`config.mk`:
```
export PLATFORM = asap7
export DESIGN_NAME = byte_deser
export DESIGN_NICKNAME = d
export VERILOG_FILES = /design/src/rtl/byte_deser_pkg.sv /design/src/rtl/byte_deser_rx_strobe_sync.sv /design/src/rtl/byte_deser.sv
export SDC_FILE = /design/constraint.sdc
export NUM_CORES = 1
export LEC_CHECK = 0
export BUFFER_PORTS_ARGS = -buffer_cell BUFx2_ASAP7_75t_R
export CORE_ASPECT_RATIO = 0.8
export CORE_UTILIZATION = 45
export CORNER = WC
export DETAILED_ROUTE_END_ITERATION = 10
export PLACE_DENSITY = 0.69
export REMOVE_ABC_BUFFERS = 1
export SYNTH_ARGS = -nofsm -noshare
export SYNTH_HDL_FRONTEND = slang
export SYNTH_HIERARCHICAL = 1
export SYNTH_MINIMUM_KEEP_SIZE = 0
export SYNTH_SLANG_ARGS = --single-unit
```
`constraint.sdc`:
```
# times in ps, capacitances in fF
create_clock -name clk -period 670 [get_ports clk]
set_input_delay 33.5 -clock clk [delete_from_list [all_inputs] [get_ports clk]]
set_output_delay 33.5 -clock clk [all_outputs]
set_load 2 [all_outputs]
```
`src/rtl/byte_deser_pkg.sv`:
```
// Shared definitions for the byte deserializer: FSM states, parameter defaults,
// UART control codes and the LEN-byte validity check.
package byte_deser_pkg;

   typedef enum logic [1:0] {
      ST_IDLE    = 2'd0,
      ST_PAYLOAD = 2'd1,
      ST_HOLD    = 2'd2
   } state_e;

   localparam int unsigned MAX_BYTES_DEF      = 32;
   localparam int unsigned CNT_W_DEF          = 6;
   localparam int unsigned TIMEOUT_CYCLES_DEF = 100000;

   localparam logic [7:0] CMD_RESET = 8'hFF;
   localparam logic [7:0] CMD_TEST  = 8'hFE;

   // A LEN byte is usable only when it names 1..max_bytes payload bytes.
   function automatic logic len_ok(input logic [7:0] b, input int unsigned max_bytes);
      return (b != 8'd0) && (32'(b) <= max_bytes);
   endfunction

endpackage

```
`src/rtl/byte_deser_rx_strobe_sync.sv`:
```
// Brings the uart byte-ready level into the clk domain and turns each rising
// edge into a single-cycle strobe; a level held high never re-triggers.
module rx_strobe_sync (
   input  logic clk,
   input  logic rst_n,
   input  logic rdy_i,
   output logic strobe_c_o
);

   logic meta_q;
   logic sync_q;
   logic prev_q;

   always_ff @(posedge clk or negedge rst_n) begin
      if (!rst_n) begin
         meta_q <= 1'b0;
         sync_q <= 1'b0;
         prev_q <= 1'b0;
      end else begin
         meta_q <= rdy_i;
         sync_q <= meta_q;
         prev_q <= sync_q;
      end
   end

   assign strobe_c_o = sync_q & ~prev_q;

endmodule

```
`src/rtl/byte_deser.sv`:
```
// Assembles length-prefixed frames from the uart byte stream and presents each
// frame as one wide word with a byte count and a valid/ready handshake.
module byte_deser
   import byte_deser_pkg::*;
#(
   parameter int unsigned MAX_BYTES      = MAX_BYTES_DEF,
   parameter int unsigned CNT_W          = CNT_W_DEF,
   parameter int unsigned TIMEOUT_CYCLES = TIMEOUT_CYCLES_DEF
) (
   input  logic                   clk,
   input  logic                   reset_n,
   input  logic [7:0]             rx_d,
   input  logic                   rx_rdy,
   output logic [MAX_BYTES*8-1:0] dout,
   output logic [CNT_W-1:0]       dout_bytecount,
   output logic                   dout_valid,
   input  logic                   dout_ready,
   output logic                   err_len,
   output logic                   err_timeout,
   output logic                   err_overrun
);

   localparam int unsigned DW    = MAX_BYTES * 8;
   localparam int unsigned TMO_W = $clog2(TIMEOUT_CYCLES + 1);

   state_e             state_q, state_d;
   logic [CNT_W-1:0]   len_q, cnt_q, bytecount_q;
   logic [TMO_W-1:0]   tmo_q;
   logic [DW-1:0]      buf_q, dout_q;
   logic               valid_q, err_len_q, err_tmo_q, err_ovr_q;

   logic strobe_c, last_c, tmo_exp_c, free_c;
   logic start_c, wr_c, tmo_inc_c, load_c, err_len_c, err_tmo_c, err_ovr_c;

   rx_strobe_sync u_sync (
      .clk        (clk),
      .rst_n      (reset_n),
      .rdy_i      (rx_rdy),
      .strobe_c_o (strobe_c)
   );

   assign last_c    = (cnt_q + CNT_W'(1)) == len_q;
   assign tmo_exp_c = tmo_q == TMO_W'(TIMEOUT_CYCLES - 1);
   assign free_c    = ~valid_q | dout_ready;

   always_ff @(posedge clk or negedge reset_n) begin
      if (!reset_n) state_q <= ST_IDLE;
      else          state_q <= state_d;
   end

   always_comb begin
      state_d = state_q;
      case (state_q)
         ST_IDLE:    if (strobe_c && len_ok(rx_d, MAX_BYTES)) state_d = ST_PAYLOAD;
         ST_PAYLOAD: begin
            if (strobe_c) begin
               if (last_c) state_d = ST_HOLD;
            end else if (tmo_exp_c) begin
               state_d = ST_IDLE;
            end
         end
         ST_HOLD:    if (free_c) state_d = ST_IDLE;
         default:    state_d = ST_IDLE;
      endcase
   end

   // Datapath controls; a strobe beats a timeout expiring in the same cycle.
   always_comb begin
      start_c   = 1'b0;
      wr_c      = 1'b0;
      tmo_inc_c = 1'b0;
      load_c    = 1'b0;
      err_len_c = 1'b0;
      err_tmo_c = 1'b0;
      err_ovr_c = 1'b0;
      case (state_q)
         ST_IDLE: begin
            if (strobe_c) begin
               if (len_ok(rx_d, MAX_BYTES)) start_c   = 1'b1;
               else                         err_len_c = 1'b1;
            end
         end
         ST_PAYLOAD: begin
            if (strobe_c)       wr_c      = 1'b1;
            else if (tmo_exp_c) err_tmo_c = 1'b1;
            else                tmo_inc_c = 1'b1;
         end
         ST_HOLD: begin
            load_c    = free_c;
            err_ovr_c = strobe_c;
         end
         default: ;
      endcase
   end

   always_ff @(posedge clk or negedge reset_n) begin
      if (!reset_n) begin
         len_q <= '0;
         cnt_q <= '0;
         tmo_q <= '0;
         buf_q <= '0;
      end else if (start_c) begin
         len_q <= CNT_W'(rx_d);
         cnt_q <= '0;
         tmo_q <= '0;
         buf_q <= '0;
      end else if (wr_c) begin
         buf_q[int'(cnt_q)*8 +: 8] <= rx_d;
         cnt_q <= cnt_q + CNT_W'(1);
         tmo_q <= '0;
      end else if (err_tmo_c) begin
         cnt_q <= '0;
         tmo_q <= '0;
         buf_q <= '0;
      end else if (tmo_inc_c) begin
         tmo_q <= tmo_q + TMO_W'(1);
      end
   end

   // Output register: a load in the accept cycle keeps valid high (no bubble).
   always_ff @(posedge clk or negedge reset_n) begin
      if (!reset_n) begin
         dout_q      <= '0;
         bytecount_q <= '0;
         valid_q     <= 1'b0;
      end else if (load_c) begin
         dout_q      <= buf_q;
         bytecount_q <= len_q;
         valid_q     <= 1'b1;
      end else if (dout_ready) begin
         valid_q     <= 1'b0;
      end
   end

   always_ff @(posedge clk or negedge reset_n) begin
      if (!reset_n) begin
         err_len_q <= 1'b0;
         err_tmo_q <= 1'b0;
         err_ovr_q <= 1'b0;
      end else begin
         err_len_q <= err_len_c;
         err_tmo_q <= err_tmo_c;
         err_ovr_q <= err_ovr_c;
      end
   end

   assign dout           = dout_q;
   assign dout_bytecount = bytecount_q;
   assign dout_valid     = valid_q;
   assign err_len        = err_len_q;
   assign err_timeout    = err_tmo_q;
   assign err_overrun    = err_ovr_q;

endmodule

```
==> results.ini, run 1 <==
[outcome]
status = finished clean

[timing]
finClkSkew_ps = 16.9
rsz0062_at_grt = no
max_slew_margin = 0.185
finalSetupViolCount = 0
post-route-period-util = 0.968
worstMarginPinSlew_ps = 261
slew_viol_final = 0
period_minus_slack_ps = 649
hold_viol_final = 0
fmax_mhz = 1540

[setup_path]
crit_path_end_kind = flip-flop
cp_common_cell = INVx1
ff2ff_setup_slack_ps = 21
cp_max_fo = 18
crit_arrival_ps = 786
cpMaxStageDelayCell = NAND2x2
required_ps = 807
path_cells = INVx1 -> OR4x1 -> NAND2x2 -> INVx1 -> AO22x1
start_kind = flip-flop
worst-setup-path-type = reg -> reg
cp_slowest_stage_delay_ps = 162

[synth]
synth-warning-count = 33
netlist_instances = 2273
synth-async-reset-ratio = 1.00
yosysUniqueCellTypes = 42
ys.flop_type = DFFASRHQNx1
syn-cell-area_sq_um = 364
synth_top_area_frac = 0.579
ys_top_cells_by_area = DFFASRHQNx1 58%, OA21x2 7.7%, NAND2x1 6.7%
ys_seq_elements = 556
synth_top_cell_by_area = DFFASRHQNx1
ys_seq_area_frac = 0.579
avgSynthCellArea_sq_um = 0.160

[place]
port_buffers = 277
dpl_cell_area_sq_um = 400
hpwl_mm = 5.57
gp_congestion = 0.570

[layout]
syn_to_final_growth_pct = 14.0
nets = 2973
stdcell_area_sq_um = 415
n_antenna_cell = 0
drive_above_1_share = 0.260
multi_input_area_sq_um = 116
nFillCells = 3992
layout.area.seq_sq_um = 211

[detailed_routing]
routed_via_density = 7.40
drt.antenna.violating_nets = 0
totalWireLength_mm = 8.12
wl_per_cell_um = 2.53
drc_errors = 0
drtIter0Drc = 587
drt-pass1-iter-count = 6
vias = 23800

[clock_tree]
cts-htree-levels = 1
clk_pin_slew_ps = 25
cts_max_path_buffers = 3
cts_hold_buf = 32
clk_latency_ps = 150
cts.sinks = 556
cts_tree = done
cts_buffers = 31
cts_setup_buffers = 0
clock-root-buffer = BUFx8

[die]
die_x_um = 33.8
die_h_um = 27.4
rows = 93
io_pins = 278
core-area_sq_um = 797
die_area_sq_um = 927
start_util = 0.456

[pwr]
ir_worst_vdd_uv = 3230
p_per_area_nw_per_um2 = 6800
leakage_nw = 3650
power_mw = 2.82

[global_routing]
grt_max_degree = 106
grt_pass1_wl_mm = 12.2
grt_pass1_vias = 21000
gr-total-overflow = 0
track_usage = 0.102

[run]
drv_cap = 0

[worst_hold_path]
hp-class = in -> reg

-- where the power goes --
| part | internal, mW | leakage [nW] | switching (mW) |
|---|---|---|---|
| clock | 0.290 | 260 | 0.262 |
| sequential | 1.06 | 1240 | 0.139 |
| combinational | 0.487 | 2150 | 0.581 |
-- path summary, 6_finish.rpt --
kind	from	end	depth (start not counted)
max	cnt_q[3]$_DFFE_PN0P_	buf_q[238]$_DFFE_PN0P_	5
min	dout_ready	state_q[1]$_DFFE_PN0P_	6
max reg2reg	cnt_q[3]$_DFFE_PN0P_	buf_q[238]$_DFFE_PN0P_	5
min reg2reg	u_sync/meta_q$_DFF_PN0_	u_sync/sync_q$_DFF_PN0_	1
max in group asynchronous	reset_n	buf_q[96]$_DFFE_PN0P_	5
min in group asynchronous	reset_n	dout[124]$_DFFE_PN0P_	5
-- cells in the mapped netlist, drive strengths merged (12+ instances only) --
cell type  instances
AND2              16
AO32              98
NAND2            282
AO21              13
OA211             18
AO22              23
AND4              14
XNOR2             12
INV              383
OA21             275
OR2               15
AND3              24
DFFASRHQN        556
OAI22            136
NOR2              51
BUF              261
OR3               28
-- kinds of logic after synthesis --
group,after synthesis,share of synthesized area
XOR/XNOR,12,0.00529
other,2,0.000241
buffers and inverters,644,0.102
AO/OA/AOI/OAI,595,0.193
AND/OR/NAND/NOR,464,0.120
flip-flops,556,0.579
-- per-stage QoR --
stage	std cells	utilization	setup TNS [ps]	hold WS [ps]	worst slack, ps
floorplan	2566	-	-320320	5.25	-1180
global placement	3129	0.501	0	40.8	58.6
detailed placement	3129	0.501	0	41.1	43.8
CTS	3216	0.520	0	0.729	37.4
global route	3216	0.520	0	1.50	9.99
finish	3216	0.520	0	3.37	21.3
-- layout make-up --
class                   instances  share of cell area
clock buffers                  47              0.0282
clock inverters                 8             0.00225
inverters                     383              0.0405
multi-input cells            1071               0.279
flip-flops and latches        556               0.508
well taps                     233              0.0164
tie cells                     556              0.0587
repair buffers                362              0.0662
-- registers in the layout (all words and copies together) (netlist names) --
register        count
buf_q             256
cnt_q               6
dout              256
dout_bytecount      6
dout_valid          1
err_len             1
err_overrun         1
err_timeout         1
len_q               6
state_q             2
tmo_q              17
u_sync/meta_q       1
u_sync/prev_q       1
u_sync/sync_q       1
-- cell usage in the layout (no fill, tap or decap), types with 12 or more instances in the layout --
cell type,instances
AND2x2,14
AND3x1,23
AND4x1,14
AO21x1,13
AO22x1,15
AO32x1,98
BUFx16f,28
BUFx2,350
DFFASRHQNx1,556
INVx1,381
NAND2x1,277
NOR2x1,51
OA211x2,18
OA21x2,275
OAI22x1,136
OR2x2,15
OR3x1,28
TIEHIx1,556
XNOR2x2,12
-- metal layers --
metal / up-vias / track usage / wire length, um
M1: 8139 / - / -
M2: 13700 / 0.258 / 3040
M3: 1732 / 0.206 / 3990
M4: 249 / 0.0224 / 867
M5: 0 / 0.0166 / 230
M6: 0 / 0 / 0
M7: - / 0 / 0
-- worst max-delay path, delay by kind of cell, from the launching register on --
family / cells / cell delay (ps)
buffers and inverters: 2 / 117
AND/OR/NAND/NOR: 2 / 317
AO/OA/AOI/OAI: 1 / 47
flip-flops: 1 / 139
No activity file was read; power rests on OpenSTA's default activity.
==> inputs of run 2 (changes only) <==
--- a/config.mk
+++ b/config.mk
@@ -7,9 +7,12 @@
 export LEC_CHECK = 0
 export BUFFER_PORTS_ARGS = -buffer_cell BUFx2_ASAP7_75t_R
 export CORE_ASPECT_RATIO = 0.8
+export CORE_MARGIN = 1.5
 export CORE_UTILIZATION = 45
 export CORNER = WC
+export CTS_CLUSTER_DIAMETER = 15
 export DETAILED_ROUTE_END_ITERATION = 10
+export GPL_TIMING_DRIVEN = 0
 export PLACE_DENSITY = 0.69
 export REMOVE_ABC_BUFFERS = 1
 export SYNTH_ARGS = -nofsm -noshare
==> results.ini, run 2 (synthesis gave the netlist of run 1 again) <==
[die]
rows = 93  ; unchanged
die_h_um = 28.4  ; +3.6%
io_pins = 278  ; unchanged
die_x_um = 34.8  ; +3.0%
die_area_sq_um = 989  ; +6.7%
start_util = 0.456  ; unchanged
core-area_sq_um = 797  ; unchanged

[detailed_routing]
drtIter0Drc = 783  ; +33%
routed_via_density = 7.21  ; -2.5%
wirelength_m2_mm = 2.95  ; -3.0%
highest_layer = M5
wl_m4_um = 918  ; +5.9%
drt.antenna.violating_nets = 0  ; unchanged
drt-pass1-iter-count = 5  ; -1
wl_per_cell_um = 2.49  ; -1.5%
wl_m3_mm = 3.97  ; -0.58%
drc_errors = 0  ; unchanged
totalWireLength_mm = 8.09  ; -0.37%
vias = 23500  ; -1.4%

[timing]
setup_slack_ps = 8.50  ; -12.8 ps
worstMarginPinSlew_ps = 248  ; -12.6 ps
rsz0062_at_grt = no
period_minus_slack_ps = 662  ; +12.8 ps
setup-tns-final_ps = 0  ; unchanged
holdWs_ps = 5.78  ; +2.41 ps
finalSetupViolCount = 0  ; unchanged
slew_viol_final = 0  ; unchanged
post-route-period-util = 0.987  ; +0.0191
finClkSkew_ps = 17.4  ; +0.526 ps
fmax_mhz = 1510  ; -1.9%
hold_viol_final = 0  ; unchanged
max_slew_margin = 0.225  ; +0.0394

[global_routing]
grt_max_degree = 72  ; -32%
gr-total-overflow = 0  ; unchanged
grt_pass1_vias = 21100  ; +0.87%
track_usage = 0.0957  ; -0.00657
grt_pass1_wl_mm = 12.3  ; +0.52%

[layout]
nets = 3007  ; +1.1%
syn_to_final_growth_pct = 17.3
nFillCells = 3859  ; -3.3%
stdcell_area_sq_um = 427  ; +2.9%
drive_above_1_share = 0.271  ; +0.0101
final_util = 0.535  ; +0.0153
final_cell_mix = 556 x DFFASRHQNx1, 556 x TIEHIx1, 380 x INVx1, 332 x BUFx2, 277 x NAND2x1
n_antenna_cell = 0  ; unchanged
layout.area.seq_sq_um = 211  ; unchanged
final_cells = 3252  ; +1.1%
multi_input_area_sq_um = 116  ; about the same

[pwr]
p_seq_frac = 0.414  ; -0.011
clockPowerShare = 0.194  ; -0.002
swShare = 0.345  ; -0.00332
power.switching_mw = 0.994  ; +1.2%
ir_worst_vdd_uv = 2890  ; -10%
combPwrFrac = 0.392  ; +0.013
intPower_mw = 1.88  ; +2.7%
p_per_area_nw_per_um2 = 6760  ; -0.69%
leakage_nw = 4090  ; +12%
power_mw = 2.88  ; +2.2%

[setup_path]
timing.rr.start = state_q[0]$_DFFE_PN0P_
cp_max_fo = 21  ; +3
crit_start = state_q[0]$_DFFE_PN0P_
ff2ff_setup_slack_ps = 8  ; -13 ps
required_ps = 779  ; -28 ps
start_kind = flip-flop
timing.rr.end = dout[209]$_DFFE_PN0P_
reg2regPathDepth = 11  ; +6
crit_arrival_ps = 771  ; -15 ps
cp-endpoint = dout[209]$_DFFE_PN0P_
crit_path_end_kind = flip-flop
worst-setup-path-type = reg -> reg

[clock_tree]
cts_tree = done
clk_latency_ps = 151  ; about the same
cts_buffers = 31  ; unchanged
cts-htree-levels = 1  ; unchanged
clk_pin_slew_ps = 26  ; about the same
cts_max_path_buffers = 3  ; unchanged
clock-root-buffer = BUFx8
cts.sinks = 556  ; unchanged

[run]
drv_cap = 0  ; unchanged

[outcome]
status = finished clean

[place]
gp_congestion = 0.546  ; -4.2%
dp_cells = 3139  ; +0.32%
port_buffers = 277  ; unchanged
dpl_cell_area_sq_um = 410  ; +2.5%
hpwl_mm = 5.69  ; +2.2%
place_ws_ps = -44.8  ; -88.6 ps

[worst_hold_path]
worstHoldPathCells = 3  ; -3
hp-class = in -> reg

[run 2: cell count changes in the layout (fill, tap and decap cells not counted), sizes merged]
cell     delta
CKINVDC     -1
BUF        +34
INV         +3
[run 2: per-layer routing]
layer / vias to the layer above / GRT usage
M1: 8207 / -
M2: 13300 / 0.234
M3: 1663 / 0.195
M4: 256 / 0.0236
M5: 0 / 0.0153
M6: 0 / 0
M7: - / 0
[run 2: critical path, cell delays in order, from the launching register on]
cell         delay (ps)
DFFASRHQNx1         124
AND2x2               52
OA21x2               44
BUFx12f              41
BUFx12               50
BUFx12f              39
BUFx12               50
BUFx12               50
BUFx10               48
BUFx12f              37
NAND2x1              20
OA21x2               34
[run 2: worst min path at each step]
| stage | slack [ps] | from | to |
|---|---|---|---|
| 2_1_floorplan | 5 | reset_n | buf_q[0]$_DFFE_PN0P_ |
| 3_3_place_gp | 41 | rx_rdy | u_sync/meta_q$_DFF_PN0_ |
| 3_5_place_dp | 37 | reset_n | dout[98]$_DFFE_PN0P_ |
| 4_1_cts | 2 | rx_d[5] | buf_q[117]$_DFFE_PN0P_ |
| 5_1_grt | 0.8 | rx_d[6] | buf_q[30]$_DFFE_PN0P_ |
| 6_report | 6 | rx_d[6] | buf_q[30]$_DFFE_PN0P_ |
[run 2: timing repair]
item                       in CTS  in global routing
hold endpoints to repair      311                  1
setup endpoints to repair     133                143
setup buffers                   6                 13
pin swaps                       0                  1
hold buffers                   34                  1
resized for setup               4                  1
[run 2: power groups by stage]
stage,registers (mW),clock network [mW],logic [mW]
global route,1.21,0.591,1.19
floorplan,1.20,0,0.860
CTS,1.20,0.567,1.12
finish,1.19,0.560,1.13
global placement,1.23,0,1.22
detailed placement,1.22,0,1.11
[run 2: layout make-up]
type / count / area share
Inverter: 383 / 0.0395
Tap cell: 233 / 0.0159
Sequential cell: 556 / 0.494
Clock buffer: 47 / 0.0276
Tie cell: 556 / 0.0570
Clock inverter: 10 / 0.00232
Timing Repair Buffer: 396 / 0.0922
Multi-Input combinational cell: 1071 / 0.272
==> inputs of run 3 (changes only) <==
--- a/config.mk
+++ b/config.mk
@@ -7,7 +7,7 @@
 export LEC_CHECK = 0
 export BUFFER_PORTS_ARGS = -buffer_cell BUFx2_ASAP7_75t_R
 export CORE_ASPECT_RATIO = 0.8
-export CORE_MARGIN = 1.5
+export CORE_MARGIN = 1
 export CORE_UTILIZATION = 45
 export CORNER = WC
 export CTS_CLUSTER_DIAMETER = 15
==> results.ini, run 3 (synthesis gave the netlist of run 1 again) <==
[detailed_routing]
vias = 23500  ; +0.35%
drc_errors = 0  ; unchanged
routed_via_density = 7.26  ; +0.63%
totalWireLength_mm = 7.92  ; -2.1%
wl_per_cell_um = 2.44  ; -1.8%
drt.antenna.violating_nets = 0  ; unchanged
drtIter0Drc = 632  ; -19%
drt-pass1-iter-count = 4  ; -1

[clock_tree]
cts.sinks = 556  ; unchanged
clk_pin_slew_ps = 25  ; about the same
cts_max_path_buffers = 3  ; unchanged
clock-root-buffer = BUFx8
cts_buffers = 31  ; unchanged
cts-htree-levels = 1  ; unchanged
clk_latency_ps = 153  ; +2 ps
cts_tree = done

[timing]
holdWs_ps = 5.47  ; -0.303 ps
post-route-period-util = 0.963  ; -0.0243
finalSetupViolCount = 0  ; unchanged
rsz0062_at_grt = no
worstMarginPinSlew_ps = 297  ; +48.8 ps
slew_viol_final = 0  ; unchanged
hold_viol_final = 0  ; unchanged
finClkSkew_ps = 18.4  ; +0.940 ps
fmax_mhz = 1550  ; +2.5%
max_slew_margin = 0.0721  ; -0.153
period_minus_slack_ps = 645  ; -16.3 ps
setup_slack_ps = 24.8  ; +16.3 ps

[outcome]
status = finished clean

[die]
start_util = 0.456  ; unchanged
die_h_um = 27.4  ; -3.5%
die_area_sq_um = 927  ; -6.3%
rows = 93  ; unchanged
core-area_sq_um = 797  ; unchanged
io_pins = 278  ; unchanged
die_x_um = 33.8  ; -2.9%

[setup_path]
cp_max_fo = 22  ; +4.8%
crit_path_end_kind = flip-flop
timing.rr.end = buf_q[246]$_DFFE_PN0P_
reg2regPathDepth = 5  ; -6
timing.rr.start = cnt_q[1]$_DFFE_PN0P_
start_kind = flip-flop
required_ps = 802  ; +22 ps
ff2ff_setup_slack_ps = 25  ; +16 ps
worst-setup-path-type = reg -> reg
crit_arrival_ps = 777  ; +6 ps

[worst_hold_path]
hold_start = rx_d[3]
hp-class = in -> reg
worstHoldPathCells = 4  ; +1
holdPathEnd = buf_q[163]$_DFFE_PN0P_

[layout]
nets = 3000  ; -0.23%
nFillCells = 3860  ; +0.026%
layout.area.seq_sq_um = 211  ; unchanged
multi_input_area_sq_um = 116  ; about the same
final_cell_mix = 556 x DFFASRHQNx1, 556 x TIEHIx1, 380 x INVx1, 330 x BUFx2, 277 x NAND2x1
n_antenna_cell = 0  ; unchanged
drive_above_1_share = 0.268  ; -0.00251
syn_to_final_growth_pct = 17.1
final_cells = 3243  ; -0.28%

[pwr]
ir_worst_vdd_uv = 2920  ; +1.1%
leakage_nw = 4070  ; -0.57%
p_per_area_nw_per_um2 = 6740  ; -0.23%

[run]
drv_cap = 0  ; unchanged

[global_routing]
grt_pass1_vias = 21000  ; -0.54%
grt_max_degree = 71  ; -1.4%
track_usage = 0.100  ; +0.00469
grt_pass1_wl_mm = 12.1  ; -1.6%
gr-total-overflow = 0  ; unchanged

[place]
place_ws_ps = -56.3  ; -11.5 ps
gp_congestion = 0.550  ; +0.66%
port_buffers = 277  ; unchanged
dp_cells = 3138  ; -0.032%
hpwl_mm = 5.49  ; -3.6%

==> run 3: worst max-delay path by stage <==
stage,from,to,slack [ps],depth (start not counted)
2_1_floorplan,state_q[1]$_DFFE_PN0P_,dout[0]$_DFFE_PN0P_,-1180,4
3_3_place_gp,state_q[1]$_DFFE_PN0P_,dout[17]$_DFFE_PN0P_,-1555,4
3_5_place_dp,cnt_q[0]$_DFFE_PN0P_,buf_q[85]$_DFFE_PN0P_,-56,5
4_1_cts,state_q[0]$_DFFE_PN0P_,buf_q[10]$_DFFE_PN0P_,0.002,6
5_1_grt,cnt_q[1]$_DFFE_PN0P_,buf_q[243]$_DFFE_PN0P_,5,5
6_report,cnt_q[1]$_DFFE_PN0P_,buf_q[246]$_DFFE_PN0P_,25,5
==> run 3: report_power, final <==
group / internal, mW / switching [mW]
clock: 0.294 / 0.266
combinational: 0.525 / 0.589
sequential: 1.06 / 0.135
==> run 3: routing by layer <==
metal / vias to the layer above / routed length [um] / global-route usage
M6: 0 / 1 / 0
M5: 2 / 259 / 0.0190
M7: - / 0 / 0
M3: 1651 / 3780 / 0.196
M2: 13400 / 2980 / 0.256
M1: 8191 / - / -
M4: 249 / 900 / 0.0231
==> run 3: cell type report <==
| cell class | count | share of cell area |
|---|---|---|
| inverters | 383 | 0.0395 |
| clock inverters | 9 | 0.00257 |
| flip-flops and latches | 556 | 0.495 |
| tie cells | 556 | 0.0571 |
| well taps | 233 | 0.0160 |
| multi-input cells | 1071 | 0.272 |
| clock buffers | 46 | 0.0276 |
| repair buffers | 389 | 0.0904 |
==> run 3: what timing repair did <==
item,CTS,global route
endpoints found under the hold margin,324,0
hold buffers,39,0
setup buffers,2,9
gates resized for setup,3,1
endpoints found under the setup margin,132,158
pin swaps,0,2
==> run 3: stage by stage <==
| stage | instance area [sq um] | total power, mW | TNS (ps) | utilization |
|---|---|---|---|---|
| after floorplan | 368 | 2.06 | -320320 | - |
| after global placement | 395 | 2.45 | -1060370 | 0.495 |
| after detailed placement | 409 | 2.32 | -1462 | 0.513 |
| after CTS | 425 | 2.88 | 0 | 0.533 |
| after global routing | 426 | 2.97 | 0 | 0.534 |
| final | 426 | 2.87 | 0 | 0.534 |
==> run 3: worst max-delay path, cell delays in order, from the launching register on <==
cell and delay, ps:
DFFASRHQNx1 160, AND4x1 91, AND3x1 81, OA211x2 118, AOI211x1 92, AO32x1 76
